==> src/rtl/data_mem_responder.sv <==
// Word-addressed data memory responder with fixed LATENCY and a one-cycle MemReady strobe.
// Define DMEM_ACCESS_COUNT_EN to add saturating read/write/error access counters.
module data_mem_responder #(
   parameter int DEPTH_WORDS = 64,
   parameter int LATENCY     = 2,
   parameter int AW          = 6
) (
   input  logic        clk,
   input  logic        rst_n,
   input  logic        MemRead,
   input  logic        MemWrite,
   input  logic [31:0] Address,
   input  logic [31:0] WriteData,
   output logic [31:0] ReadData,
   output logic        MemReady,
   output logic        MemError,
`ifdef DMEM_ACCESS_COUNT_EN
   output logic [15:0] RdCount,
   output logic [15:0] WrCount,
   output logic [7:0]  ErrCount,
`endif
   output logic        Busy
);

   typedef enum logic [1:0] {IDLE, WAIT, RESP} state_t;

   state_t      state, nextState;
   logic [3:0]  cnt, cntNext;
   logic        rdQ, wrQ, errQ;
   logic [31:0] addrQ, dataQ;
   logic        curRead, curWrite, reqErr, accept, enterResp, memWe;
   logic [31:0] curAddr, curData;
   logic [AW-1:0] idx;
   logic [31:0] mem [DEPTH_WORDS];

   function automatic logic [15:0] satInc16(input logic [15:0] v);
      return (&v) ? v : v + 16'd1;
   endfunction

   function automatic logic [7:0] satInc8(input logic [7:0] v);
      return (&v) ? v : v + 8'd1;
   endfunction

   // With LATENCY=1 the accepting edge is also the RESP-entry edge, so look through to the inputs.
   always_comb begin
      curRead  = (state == IDLE) ? MemRead   : rdQ;
      curWrite = (state == IDLE) ? MemWrite  : wrQ;
      curAddr  = (state == IDLE) ? Address   : addrQ;
      curData  = (state == IDLE) ? WriteData : dataQ;
      idx      = curAddr[AW+1:2];
      reqErr   = (curRead && curWrite) || (curAddr[1:0] != 2'b00) ||
                 ((curAddr >> (AW + 2)) != 32'd0);
   end

   always_comb begin
      nextState = state;
      cntNext   = cnt;
      accept    = 1'b0;
      case (state)
         IDLE: begin
            if (MemRead || MemWrite) begin
               accept    = 1'b1;
               cntNext   = 4'(LATENCY - 1);
               nextState = (LATENCY > 1) ? WAIT : RESP;
            end
         end
         WAIT: begin
            cntNext = cnt - 4'd1;
            if (cnt == 4'd1) nextState = RESP;
         end
         RESP:    nextState = IDLE;
         default: nextState = IDLE;
      endcase
      enterResp = (nextState == RESP) && (state != RESP);
      memWe     = enterResp && curWrite && !reqErr && rst_n;
   end

   always_ff @(posedge clk or negedge rst_n) begin
      if (!rst_n) begin
         state    <= IDLE;
         cnt      <= '0;
         rdQ      <= 1'b0;
         wrQ      <= 1'b0;
         errQ     <= 1'b0;
         ReadData <= '0;
`ifdef DMEM_ACCESS_COUNT_EN
         RdCount  <= '0;
         WrCount  <= '0;
         ErrCount <= '0;
`endif
      end else begin
         state <= nextState;
         cnt   <= cntNext;
         if (accept) begin
            rdQ <= MemRead;
            wrQ <= MemWrite;
         end
         if (enterResp) begin
            errQ     <= reqErr;
            ReadData <= (curRead && !reqErr) ? mem[idx] : '0;
`ifdef DMEM_ACCESS_COUNT_EN
            if (reqErr)        ErrCount <= satInc8(ErrCount);
            else if (curRead)  RdCount  <= satInc16(RdCount);
            else if (curWrite) WrCount  <= satInc16(WrCount);
`endif
         end
      end
   end

   // Request payload and array contents are datapath only and never reset.
   always_ff @(posedge clk) begin
      if (accept) begin
         addrQ <= Address;
         dataQ <= WriteData;
      end
      if (memWe) mem[idx] <= curData;
   end

   assign MemReady = (state == RESP);
   assign MemError = (state == RESP) && errQ;
   assign Busy     = (state != IDLE);

endmodule

==> config.mk <==
export PLATFORM = ihp-sg13g2
export DESIGN_NAME = data_mem_responder
export DESIGN_NICKNAME = d
export VERILOG_FILES = /design/src/rtl/data_mem_responder.sv
export SDC_FILE = /design/constraint.sdc
export NUM_CORES = 2
export LEC_CHECK = 0
export ABC_AREA = 1
export BUFFER_PORTS_ARGS = -buffer_cell sg13g2_buf_4
export CAP_MARGIN = 20
export CORE_MARGIN = 22
export CORE_UTILIZATION = 40
export DETAILED_ROUTE_END_ITERATION = 12
export PLACE_DENSITY_LB_ADDON = 0.12
export RECOVER_POWER = 25
export SYNTH_ARGS = -nofsm -noshare
export SYNTH_HDL_FRONTEND = slang
export SYNTH_SLANG_ARGS = --single-unit
==> constraint.sdc <==
create_clock -name clk -period 2.3 [get_ports clk]
set_input_delay 0.46 -clock clk [delete_from_list [all_inputs] [get_ports clk]]
set_output_delay 0.46 -clock clk [all_outputs]
set_load 0.005 [all_outputs]
==> ihp-sg13g2_excerpts/config.mk <==
# Some lines of ihp-sg13g2/config.mk
# The design's config.mk overrides what is set with ?=.
export DONT_USE_CELLS += \
sg13g2_lgcp_1 \
sg13g2_sighold \
sg13g2_slgcp_1 \
sg13g2_dfrbp_2
export IO_PLACER_V ?= Metal2
export IO_PLACER_H ?= Metal3
export CORE_MARGIN ?= 17.5
export PLACE_DENSITY ?= 0.65
export MIN_ROUTING_LAYER    ?= Metal2
export MAX_ROUTING_LAYER    ?= Metal5
==> ihp-sg13g2_excerpts/tech.lef <==
# Some lines of ihp-sg13g2/lef/sg13g2_tech.lef
LAYER Metal1
  TYPE ROUTING ;
  DIRECTION HORIZONTAL ;
  PITCH 0.42 ;
  WIDTH 0.16 ;
END Metal1
LAYER Metal2
  TYPE ROUTING ;
  DIRECTION VERTICAL ;
  PITCH 0.48 ;
  WIDTH 0.20 ;
END Metal2
LAYER Metal3
  TYPE ROUTING ;
  DIRECTION HORIZONTAL ;
  PITCH 0.42 ;
  WIDTH 0.20 ;
END Metal3
LAYER Metal4
  TYPE ROUTING ;
  DIRECTION VERTICAL ;
  PITCH 0.48 ;
  WIDTH 0.20 ;
END Metal4
LAYER Metal5
  TYPE ROUTING ;
  DIRECTION HORIZONTAL ;
  PITCH 0.42 ;
  WIDTH 0.20 ;
END Metal5
# Some lines of ihp-sg13g2/lef/sg13g2_stdcell.lef
SITE CoreSite
  CLASS CORE ;
  SIZE 0.48 BY 3.78 ;
END CoreSite
==> ihp-sg13g2_excerpts/setRC.tcl <==
# Some lines of ihp-sg13g2/setRC.tcl
# kohm/um and pF/um, for estimates until the routed wires are extracted.
set_layer_rc -layer Metal2 -resistance 2.53519E-03 -capacitance 1.69121E-04
set_layer_rc -layer Metal3 -resistance 1.54329E-03 -capacitance 1.82832E-04
set_layer_rc -layer Metal4 -resistance 6.31424E-04 -capacitance 1.66454E-04
set_layer_rc -layer Metal5 -resistance 6.84051E-04 -capacitance 8.57431E-05
set_wire_rc -signal -resistance 2.07259E-03 -capacitance 1.73072E-04
set_wire_rc -clock -resistance 2.48603E-03 -capacitance 1.44812E-04
==> ihp-sg13g2_excerpts/cells.lib <==
/* Excerpt of the cell library that the flow read, with its values unchanged. It holds, for a
   selection of cell families, the type with the most instances after synthesis. It also covers part
   of the worst setup path after synthesis. Delay tables are given for some arcs of that path, cut
   to the rows and columns near its slews and loads. Of an arc's conditions, only those that set its
   delay on the path are kept. Further tables are examples, with their first few index points only.
   Other cells, attributes and tables are omitted. */
/* ihp-sg13g2/lib/sg13g2_stdcell_typ_1p20V_25C.lib */
library (sg13g2_stdcell_typ_1p20V_25C) {
  delay_model : table_lookup;
  capacitive_load_unit (1,pf);
  leakage_power_unit : "1pW";
  time_unit : "1ns";
  voltage_unit : "1V";
  nom_temperature : 25;
  nom_voltage : 1.2;
  operating_conditions (sg13g2_stdcell_typ_1p20V_25C) {
    process : 1;
    temperature : 25;
    voltage : 1.2;
  }
  power_lut_template (POWER_7x7ds1) {
    variable_1 : input_transition_time;
    variable_2 : total_output_net_capacitance;
  }
  lu_table_template (TIMING_DELAY_7x7ds1) {
    variable_1 : input_net_transition;
    variable_2 : total_output_net_capacitance;
  }
  power_lut_template (passive_POWER_7x1ds1) {
    variable_1 : input_transition_time;
  }
  cell (sg13g2_buf_16) {
    area : 45.36;
    pin (X) {
      direction : "output";
      function : "A";
      max_capacitance : 4.8;
      timing () {
        related_pin : "A";
        timing_sense : positive_unate;
        timing_type : combinational;
        cell_rise (TIMING_DELAY_7x7ds1) {
          index_1 ("0.0186, 0.0966");
          index_2 ("0.001, 0.3744");
          values ( \
            "0.0559696, 0.129942", \
            "0.09361, 0.168776" \
          );
        }
        cell_fall (TIMING_DELAY_7x7ds1) {
          index_1 ("0.0186, 0.0966");
          index_2 ("0.001, 0.3744, 0.624");
          values ( \
            "0.0631229, 0.12956, 0.165312", \
            "0.100157, 0.167888, 0.203552" \
          );
        }
      }
    }
    pin (A) {
      direction : "input";
      capacitance : 0.0170499;
      rise_capacitance : 0.0173358;
      fall_capacitance : 0.016764;
    }
  }
  cell (sg13g2_buf_4) {
    area : 14.5152;
    cell_leakage_power : 337.354;
    pin (X) {
      direction : "output";
      function : "A";
      max_capacitance : 1.2;
    }
    pin (A) {
      direction : "input";
      capacitance : 0.00370215;
      rise_capacitance : 0.0038592;
      fall_capacitance : 0.00354511;
    }
  }
  cell (sg13g2_dfrbpq_1) {
    area : 48.9888;
    cell_leakage_power : 510.516;
    pin (Q) {
      direction : "output";
      function : "IQ";
      max_capacitance : 0.3;
    }
    pin (CLK) {
      direction : "input";
      capacitance : 0.00276968;
      rise_capacitance : 0.00296935;
      fall_capacitance : 0.00253673;
      internal_power () {
        rise_power (passive_POWER_7x1ds1) {
          index_1 ("0.0186, 0.0966, 0.174");
          values ( \
            "0.0110468, 0.0106605, 0.0106869" \
          );
        }
      }
    }
    pin (D) {
      direction : "input";
      capacitance : 0.00141962;
      rise_capacitance : 0.00140953;
      fall_capacitance : 0.00142972;
    }
    pin (RESET_B) {
      direction : "input";
      capacitance : 0.00508666;
      rise_capacitance : 0.00509659;
      fall_capacitance : 0.00507838;
    }
    ff (IQ,IQN) {
      clear : "RESET_B'";
      clocked_on : "CLK";
      next_state : "D";
    }
  }
  cell (sg13g2_mux2_1) {
    area : 18.144;
    cell_leakage_power : 246.339;
    pin (X) {
      direction : "output";
      function : "(!S*A0)+(S*A1)";
      max_capacitance : 0.3;
      timing () {
        related_pin : "S";
        timing_sense : negative_unate;
        timing_type : combinational;
        when : "(A0 * !A1)";
        cell_rise (TIMING_DELAY_7x7ds1) {
          index_1 ("0.0186, 0.0966");
          index_2 ("0.001, 0.0234");
          values ( \
            "0.115562, 0.184804", \
            "0.148863, 0.218209" \
          );
        }
      }
      internal_power () {
        related_pin : "S";
        rise_power (POWER_7x7ds1) {
          index_1 ("0.0186, 0.0966");
          index_2 ("0.001, 0.0234");
          values ( \
            "0.00907677, 0.00945737", \
            "0.00898543, 0.00934673" \
          );
        }
      }
    }
    pin (A0) {
      direction : "input";
      capacitance : 0.00278055;
      rise_capacitance : 0.00282301;
      fall_capacitance : 0.00273808;
    }
    pin (A1) {
      direction : "input";
      capacitance : 0.00288461;
      rise_capacitance : 0.0029269;
      fall_capacitance : 0.00284232;
    }
    pin (S) {
      direction : "input";
      capacitance : 0.00505031;
      rise_capacitance : 0.00509659;
      fall_capacitance : 0.00500403;
    }
  }
  cell (sg13g2_nand2_1) {
    area : 7.2576;
    pin (Y) {
      direction : "output";
      function : "!(A*B)";
      max_capacitance : 0.3;
      timing () {
        related_pin : "B";
        timing_sense : negative_unate;
        timing_type : combinational;
        cell_rise (TIMING_DELAY_7x7ds1) {
          index_1 ("0.0186, 0.0966");
          index_2 ("0.001, 0.0234");
          values ( \
            "0.0264791, 0.090237", \
            "0.0522366, 0.133473" \
          );
        }
      }
    }
    pin (A) {
      direction : "input";
      capacitance : 0.00288593;
      rise_capacitance : 0.00292764;
      fall_capacitance : 0.00284422;
    }
    pin (B) {
      direction : "input";
      capacitance : 0.00297812;
      rise_capacitance : 0.00309603;
      fall_capacitance : 0.0028602;
    }
  }
  cell (sg13g2_nand3_1) {
    area : 9.072;
    cell_leakage_power : 87.1848;
    pin (Y) {
      direction : "output";
      function : "!(A*B*C)";
      max_capacitance : 0.3;
    }
    pin (A) {
      direction : "input";
      capacitance : 0.00287977;
      rise_capacitance : 0.00291574;
      fall_capacitance : 0.0028438;
    }
    pin (B) {
      direction : "input";
      capacitance : 0.00300949;
      rise_capacitance : 0.00311491;
      fall_capacitance : 0.00290407;
    }
    pin (C) {
      direction : "input";
      capacitance : 0.00297917;
      rise_capacitance : 0.00310025;
      fall_capacitance : 0.00285809;
    }
  }
  cell (sg13g2_nor2_1) {
    area : 7.2576;
    cell_leakage_power : 82.9235;
    pin (Y) {
      direction : "output";
      function : "!(A+B)";
      max_capacitance : 0.3;
    }
    pin (A) {
      direction : "input";
      capacitance : 0.00304068;
      rise_capacitance : 0.00301218;
      fall_capacitance : 0.00306918;
    }
    pin (B) {
      direction : "input";
      capacitance : 0.00291906;
      rise_capacitance : 0.00299277;
      fall_capacitance : 0.00284534;
    }
  }
  cell (sg13g2_nor3_2) {
    area : 16.3296;
    pin (Y) {
      direction : "output";
      function : "!(A+B+C)";
      max_capacitance : 0.6;
      timing () {
        related_pin : "B";
        timing_sense : negative_unate;
        timing_type : combinational;
        cell_rise (TIMING_DELAY_7x7ds1) {
          index_1 ("0.0186, 0.0966");
          index_2 ("0.001, 0.0468, 0.078");
          values ( \
            "0.0646975, 0.269395, 0.406645", \
            "0.0892436, 0.298488, 0.43628" \
          );
        }
      }
    }
    pin (A) {
      direction : "input";
      capacitance : 0.00575969;
      rise_capacitance : 0.00569391;
      fall_capacitance : 0.00582547;
    }
    pin (B) {
      direction : "input";
      capacitance : 0.0057518;
      rise_capacitance : 0.00575015;
      fall_capacitance : 0.00575344;
    }
    pin (C) {
      direction : "input";
      capacitance : 0.00557185;
      rise_capacitance : 0.00574315;
      fall_capacitance : 0.00540054;
    }
  }
}
## Word-level counts from Yosys, hierarchy flattened

Memory sizes are Yosys's and may differ from the RTL's.
Cells that the tools add are included.

| operators by class | value |
|---|---|
| multipliers | 0 |
| div/mod/pow operators | 0 |
| mux-type cells | 14 |
| eq/ne operators | 6 |
| $lt $le $gt $ge | 0 |
| bitwise logic cells | 0 |
| shift operators | 0 |
| add/sub/neg operators | 1 |
| reduce and logical (&&, ||, !) cells | 17 |

Operators with widths:

| kind | number |
|---|---|
| 32-bit two-way mux | 3 |
| 32-bit nonzero test | 1 |
| 4-bit case mux with 2 select lines | 1 |
| 1-bit logical AND | 7 |
| 1-bit two-way mux | 6 |
| 2-bit nonzero test | 3 |
| 2-bit == test (second input constant) | 2 |
| 4-bit by 1-bit == test with 1-bit output (second input constant) | 1 |
| 2-bit two-way mux | 2 |
| 4-bit two-way mux | 1 |
| 2-bit case mux with 2 select lines | 1 |
| 4-bit by 1-bit subtractor with 4-bit output (second input constant) | 1 |
| 1-bit logical OR | 3 |
| 2-bit by 1-bit == test with 1-bit output (second input constant) | 1 |
| 2-bit zero test | 1 |
| 2-bit by 1-bit inequality test with 1-bit output (second input constant) | 1 |
| 2-bit inequality test (second input constant) | 1 |
| 2-bit AND reduction | 1 |
| 1-bit zero test | 1 |

| word-level totals | value |
|---|---|
| memory bits (read-only) | 0 |
| latch bits | 0 |
| bits of input ports | 68 |
| word-level logic and storage cells | 47 |
| RAM bits | 2048 |
| memories kept | 1 |
| output and inout port bits | 35 |
| bits in registers | 105 |

Memories:

| name | words | bits a word | read ports | clocked after Yosys merged registers in | wr ports | RTL line | source |
|---|---|---|---|---|---|---|---|
| mem | 64 | 32 | 1 | 0 | 1 | 34 | `logic [31:0] mem [DEPTH_WORDS];` |

## Depth between registers and ports, before layout

| logic depth | value |
|---|---|
| depth after elaboration | 10 |
| depth in mapped cells | 23 |
| gate-level depth less buffers | 17 |

## Worst setup path after synthesis

Ideal clock, no wire load.

| timing | value |
|---|---|
| path kind | input to register |
| start point | input Address[12] |
| end point | memory mem[5][0] |
| data arrival time | 1622 ps |
| stages | 11 |
| setup time | 118 ps |
| path slack | 560 ps |
| cells stage by stage | nor4_1 nand3_1 nand2_1 nand2_1 nor3_2 buf_8 buf_16 nand3_1 buf_8 buf_16 mux2_1 |

| between the ends | value |
|---|---|
| cells in the longest elaborated chain, start to end | 8 |

RTL lines:

| element | RTL line | source |
|---|---|---|
| start, declared | 12 | `input logic [31:0] Address,` |
| 32-bit two-way mux | 48 | `curAddr = (state == IDLE) ? Address : addrQ;` |
| 32-bit nonzero test | 52 | `((curAddr >> (AW + 2)) != 32'd0);` |
| 1-bit logical OR | 51 | `reqErr = (curRead && curWrite) \|\| (curAddr[1:0] != 2'b00) \|\|` |
| 1-bit zero test | 75 | `memWe = enterResp && curWrite && !reqErr && rst_n;` |
| 1-bit logical AND (2 in series) | 75 |  |
| 1-bit two-way mux | 116 | `if (memWe) mem[idx] <= curData;` |
| 1-bit two-way mux (implied by the code) | 116 |  |
| end, declared | 34 |  |

No other way between the ends.

## Worst setup path after layout

| timing | value |
|---|---|
| start point | register state[0] |
| end point | register ReadData[13] |

| between the ends | value |
|---|---|
| cells in the longest elaborated chain, start to end | 8 |
| elaborated cells on any way between the ends | 20 |
| classes of those cells | eq/ne (3); mux (7); reduce/logical (9); memory (1) |

RTL lines:

| element | RTL line | source |
|---|---|---|
| start, declared | 27 | `state_t state, nextState;` |
| start signal, assigned | 92 | `state <= nextState;` |
| branches (longest 8 deep; another with memory 64 x 32 bit) | -- |  |
| end signal, assigned | 100 | `ReadData <= (curRead && !reqErr) ? mem[idx] : '0;` |
| end, declared | 14 | `output logic [31:0] ReadData,` |

Parallel ways; which one is timed is not known.
A chain may end at the register's enable or synchronous reset.

## The excerpt's cells in the synthesized netlist

Cells by type:

| library cell | number | area of all instances (µm²) |
|---|---|---|
| dfrbpq_1 | 2153 | 105472.9 |
| mux2_1 | 1884 | 34183.3 |
| nand3_1 | 1834 | 16638.0 |
| nand2_1 | 1754 | 12729.8 |
| nor2_1 | 821 | 5958.5 |
| buf_4 | 326 | 4732.0 |
| buf_16 | 156 | 7076.2 |
| nor3_2 | 2 | 32.7 |
| types not in the excerpt (19) | 1304 | 11398.0 |
| all cells | 10234 | 198221.3 |

## Worst setup path after synthesis, arc by arc

Ideal clock, no wire load.

| start of the path | value |
|---|---|
| path kind | input to register |
| arrival at the input port | 0.4600 ns |

Arc by arc:

| library cell | arc | transitions | input transition (ns) | fanout | output load (pF) | cell delay (ns) |
|---|---|---|---|---|---|---|
| nor4_1 | A -> Y | fall -> rise | 0.0000 | 1 | 0.0029 | 0.1326 |
| nand3_1 | A -> Y | rise -> fall | 0.1115 | 1 | 0.0029 | 0.0851 |
| nand2_1 | B -> Y | fall -> rise | 0.0646 | 2 | 0.0062 | 0.0588 |
| nand2_1 | B -> Y | rise -> fall | 0.0470 | 2 | 0.0088 | 0.0780 |
| nor3_2 | B -> Y | fall -> rise | 0.0672 | 2 | 0.0174 | 0.1544 |
| buf_8 | A -> X | rise -> rise | 0.1479 | 9 | 0.0983 | 0.1494 |
| buf_16 | A -> X | rise -> rise | 0.0653 | 10 | 0.0292 | 0.0841 |
| nand3_1 | A -> Y | rise -> fall | 0.0234 | 1 | 0.0084 | 0.0909 |
| buf_8 | A -> X | fall -> fall | 0.0951 | 9 | 0.0717 | 0.1248 |
| buf_16 | A -> X | fall -> fall | 0.0440 | 10 | 0.0500 | 0.0840 |
| mux2_1 | S -> X | fall -> rise | 0.0261 | 1 | 0.0014 | 0.1200 |

| at the end point | value |
|---|---|
| data arrival time | 1.6221 ns |
| data required time | 2.1822 ns |
| path slack | 0.5601 ns |

==> impl_metrics.py <==
metrics = {
    "clocking": {
        "worstSkewPairLatency_ns": 0.48,
        "clk_pin_slew_ns": 0.03,
        "cts_buffers": 351,
        "clockBufferDepth": 4,
        "htreeDepth": 6,
        "cts.sinks": 2153,
        "cts_root_buf": "buf_16",
        "cts_tree": "built",
    },
    "sta": {
        "fin_setup_tns_ns": 0,
        "fin_worst_skew_ns": 0.0204,
        "drv_fanout": 4,
        "relSlewSlack_pct": 77.4,
        "setup_viol": 0,
        "finalCriticalPeriod_ns": 2.20,
        "hold_slack_ns": 0.198,
        "slew_violations": 0,
        "hold_violations": 0,
        "tightest_slew_ns": 0.565,
        "fmax_mhz": 455,
        "rsz0062_at_grt": "true",
        "fin_crit_sh_pct": 95.6,
    },
    "power_and_ir_drop": {
        "ir_drop_mv": 29.3,
        "p_seq_share_pct": 38.4,
        "p_per_area_nw_per_um2": 538,
        "power.share.clock_pct": 28.1,
        "total_power_uw": 134000,
        "power.internal_uw": 92300,
        "p_sw_share_pct": 30.9,
        "leakagePower_uw": 17.3,
        "netSwitchingPower_uw": 41300,
        "p_comb_share_pct": 33.5,
    },
    "floorplan": {
        "start_util_pct": 40.1,
        "die_w_microns": 748,
        "row_count": 186,
        "die_area_sq_um": 559000,
        "num_io_pins": 103,
        "coreArea_sq_um": 495000,
        "tapCellCount": 0,
        "die_h_microns": 748,
    },
    "critical_path": {
        "cp-startpoint": "state[0]$_DFF_PN0_",
        "start_kind": "register",
        "cp.required_ns": 2.66,
        "cp-end-kind": "register",
        "crit_slowest_cell": "dfrbpq_2",
        "crit_top_cell": "nand2_1",
        "worstReg2RegStart": "state[0]$_DFF_PN0_",
        "path_cells": "nor2_2 -> nand2_2 -> o21ai_1 -> buf_8 -> inv_4 -> buf_8 -> nand2_1 -> buf_1 -> buf_4 -> buf_4 -> o21ai_1 -> nor2_1 -> nand2_1 -> nand2_1 -> nand2_2 -> nor2_1 -> nand2_2 -> nand2_1 -> nand2_1",
        "max_stage_delay_ns": 0.19,
        "arrival_ns": 2.56,
        "critPathKind": "register to register",
        "critPathMaxFanout": 6,
    },
    "placement": {
        "gp_congestion": 0.472,
        "placed_area_sq_um": 227000,
        "dp_hpwl_mm": 409,
        "portBuffers": 102,
    },
    "synthesis": {
        "yosysSeqAreaShare_pct": 53.2,
        "yosysTopAreaCell": "dfrbpq_1",
        "synth_seq_cells": 2153,
        "ys.warnings.count": 1,
        "syn_inst": 10200,
        "ys_types": 27,
        "synthTopCellsByArea": "dfrbpq_1 53%, mux2_1 17%, nand3_1 8.4%",
        "netlist_area_sq_um": 198000,
        "synth_top_area_share_pct": 53.2,
        "avgSynthCellArea_sq_um": 19.4,
    },
    "finish": {
        "fin_area_sq_um": 248000,
        "nNetsFinal": 14100,
        "layout-drive-gt1-share_pct": 15.5,
        "syn2layout_area_growth_pct": 25.4,
    },
    "status": {
        "outcome": "complete, but fails checks",
        "violations": "max-fanout violations",
    },
    "detailed_routing": {
        "drtPass1Iterations": 4,
        "dr_total_vias": 81900,
        "drt_iter0_drc": 4268,
        "drc": 0,
        "via_per_inst": 5.82,
        "totalWireLength_mm": 529,
        "wl_per_cell_microns": 37.6,
        "ant_nets": 0,
    },
    "run": {
        "cap_violations": 0,
    },
    "hold_path": {
        "hp-start": "WriteData[8]",
        "hold_path_class": "primary input to register",
    },
    "global_route": {
        "grt_use_total_pct": 11.9,
        "grt_pass1_wl_mm": 740,
        "grt_pass1_vias": 85200,
        "gr-total-overflow": 0,
        "antenna_found_initial": 12,
        "grt_start_max_net_pins": 17,
    },
}
[stage by stage]
| step | util [%] | setup WS, ns | std cells |
|---|---|---|---|
| after floorplan | - | 0.560 | 12300 |
| after global placement | 45.8 | -0.576 | 13600 |
| after detailed placement | 45.8 | -0.628 | 13600 |
| after CTS | 49.8 | -0.0150 | 14000 |
| after global routing | 50.2 | -0.0868 | 14100 |
| final | 50.2 | 0.102 | 14100 |
[timing repair]
action | in CTS | in global routing
setup endpoints to repair | 1123 | 1370
gates cloned | 0 | 0
setup buffers | 19 | 38
endpoints found under the hold margin | 52 | 0
pin swaps | 21 | 86
resized for setup | 154 | 384
hold buffers | 52 | 0
[registers in the layout (all words and copies together) (netlist names)]
name      cells
dataQ        32
ReadData     32
cnt           4
addrQ        32
errQ          1
mem        2048
state         2
rdQ           1
wrQ           1
[path summary, 6_finish.rpt]
check                                                 to  slack (ns)  cells after the start
worst max-delay path            ReadData[13]$_DFFE_PN0P_        0.10                     19
worst min-delay path                  dataQ[8]$_DFFE_PP_        0.20                      3
worst max register to register  ReadData[13]$_DFFE_PN0P_        0.10                     19
worst min register to register       dataQ[31]$_DFFE_PP_        0.29                      2
max in group asynchronous        ReadData[7]$_DFFE_PN0P_        0.82                      3
min in group asynchronous       ReadData[26]$_DFFE_PN0P_        0.52                      1
[kinds of logic (layout without fill, tap and decap cells)]
kind of cell | after synthesis | in the layout | synth area share [%]
other | 1 | 2117 | 0.00366
DFF | 2153 | 2153 | 53.2
and+or+nand+nor | 4444 | 4444 | 18.0
AOI/OAI and AO/OA | 471 | 471 | 2.16
muxes | 1884 | 1884 | 17.2
buffers and inverters | 1281 | 3004 | 9.38
[cell usage in the layout, fill, tap and decap left out]
cell type	Yosys	final
nand2b_1	2	2
buf_8	60	437
a21oi_1	231	228
buf_4	326	524
nor2_1	821	743
inv_1	248	247
a22oi_1	1	1
dfrbpq_1	2153	2152
and2_1	1	1
nor3_1	6	3
inv_8	1	1
nor2_2	5	83
nand2_1	1754	1567
buf_16	156	497
dlygate4sd3_1	0	52
tiehi	1	2112
nand2_2	0	187
o21ai_1	237	237
inv_2	6	5
a21oi_2	1	4
inv_4	1	4
antennanp	0	5
nand3_1	1834	1834
nor3_2	2	5
mux2_1	1884	1884
buf_2	239	429
dfrbpq_2	0	1
nor2b_1	7	7
nor4_1	12	12
buf_1	244	808
a21o_1	1	1
[layer usage]
metal   up-vias  track usage [%]  wire length (microns)
Metal2    38500             27.3                 268000
Metal4       20            0.283                  13000
Metal3     1541             20.4                 248000
Metal5        -                0                    209
Metal1    41800                -                      -
[power groups by stage]
stage / registers (uW) / clock network [uW] / logic, uW
after detailed placement: 51700 / 0 / 42300
after CTS: 51300 / 37500 / 43000
after global placement: 51700 / 0 / 42200
after global routing: 51300 / 38900 / 48200
final: 51300 / 37500 / 44800
after floorplan: 51600 / 0 / 17700
[layout make-up]
cell class              count  area [sq um]
fillers                 27400        246000
flip-flops and latches   2153        105000
multi-input cells        6799         75200
repair buffers           2353         33200
clock buffers             394         17900
tie cells                2112         15300
inverters                 256          1440
diodes                      5          27.2
clock inverters             1          5.44
[critical path, delay by kind of cell, from the launching register on]
family / cells / cell delay (ns)
AOI/OAI and AO/OA: 2 / 0.20
buffers and inverters: 6 / 0.71
DFF: 1 / 0.19
and+or+nand+nor: 11 / 0.98
[Yosys cell counts]
library cell / n
dfrbpq_1: 2153
mux2_1: 1884
nand3_1: 1834
nand2_1: 1754
nor2_1: 821
buf_4: 326
inv_1: 248
buf_1: 244
buf_2: 239
o21ai_1: 237
a21oi_1: 231
buf_16: 156
buf_8: 60
nor4_1: 12
nor2b_1: 7
inv_2: 6
nor3_1: 6
nor2_2: 5
nand2b_1: 2
nor3_2: 2
a21o_1: 1
a21oi_2: 1
a22oi_1: 1
and2_1: 1
inv_4: 1
inv_8: 1
tiehi: 1
(Power assumes the default switching activity.)
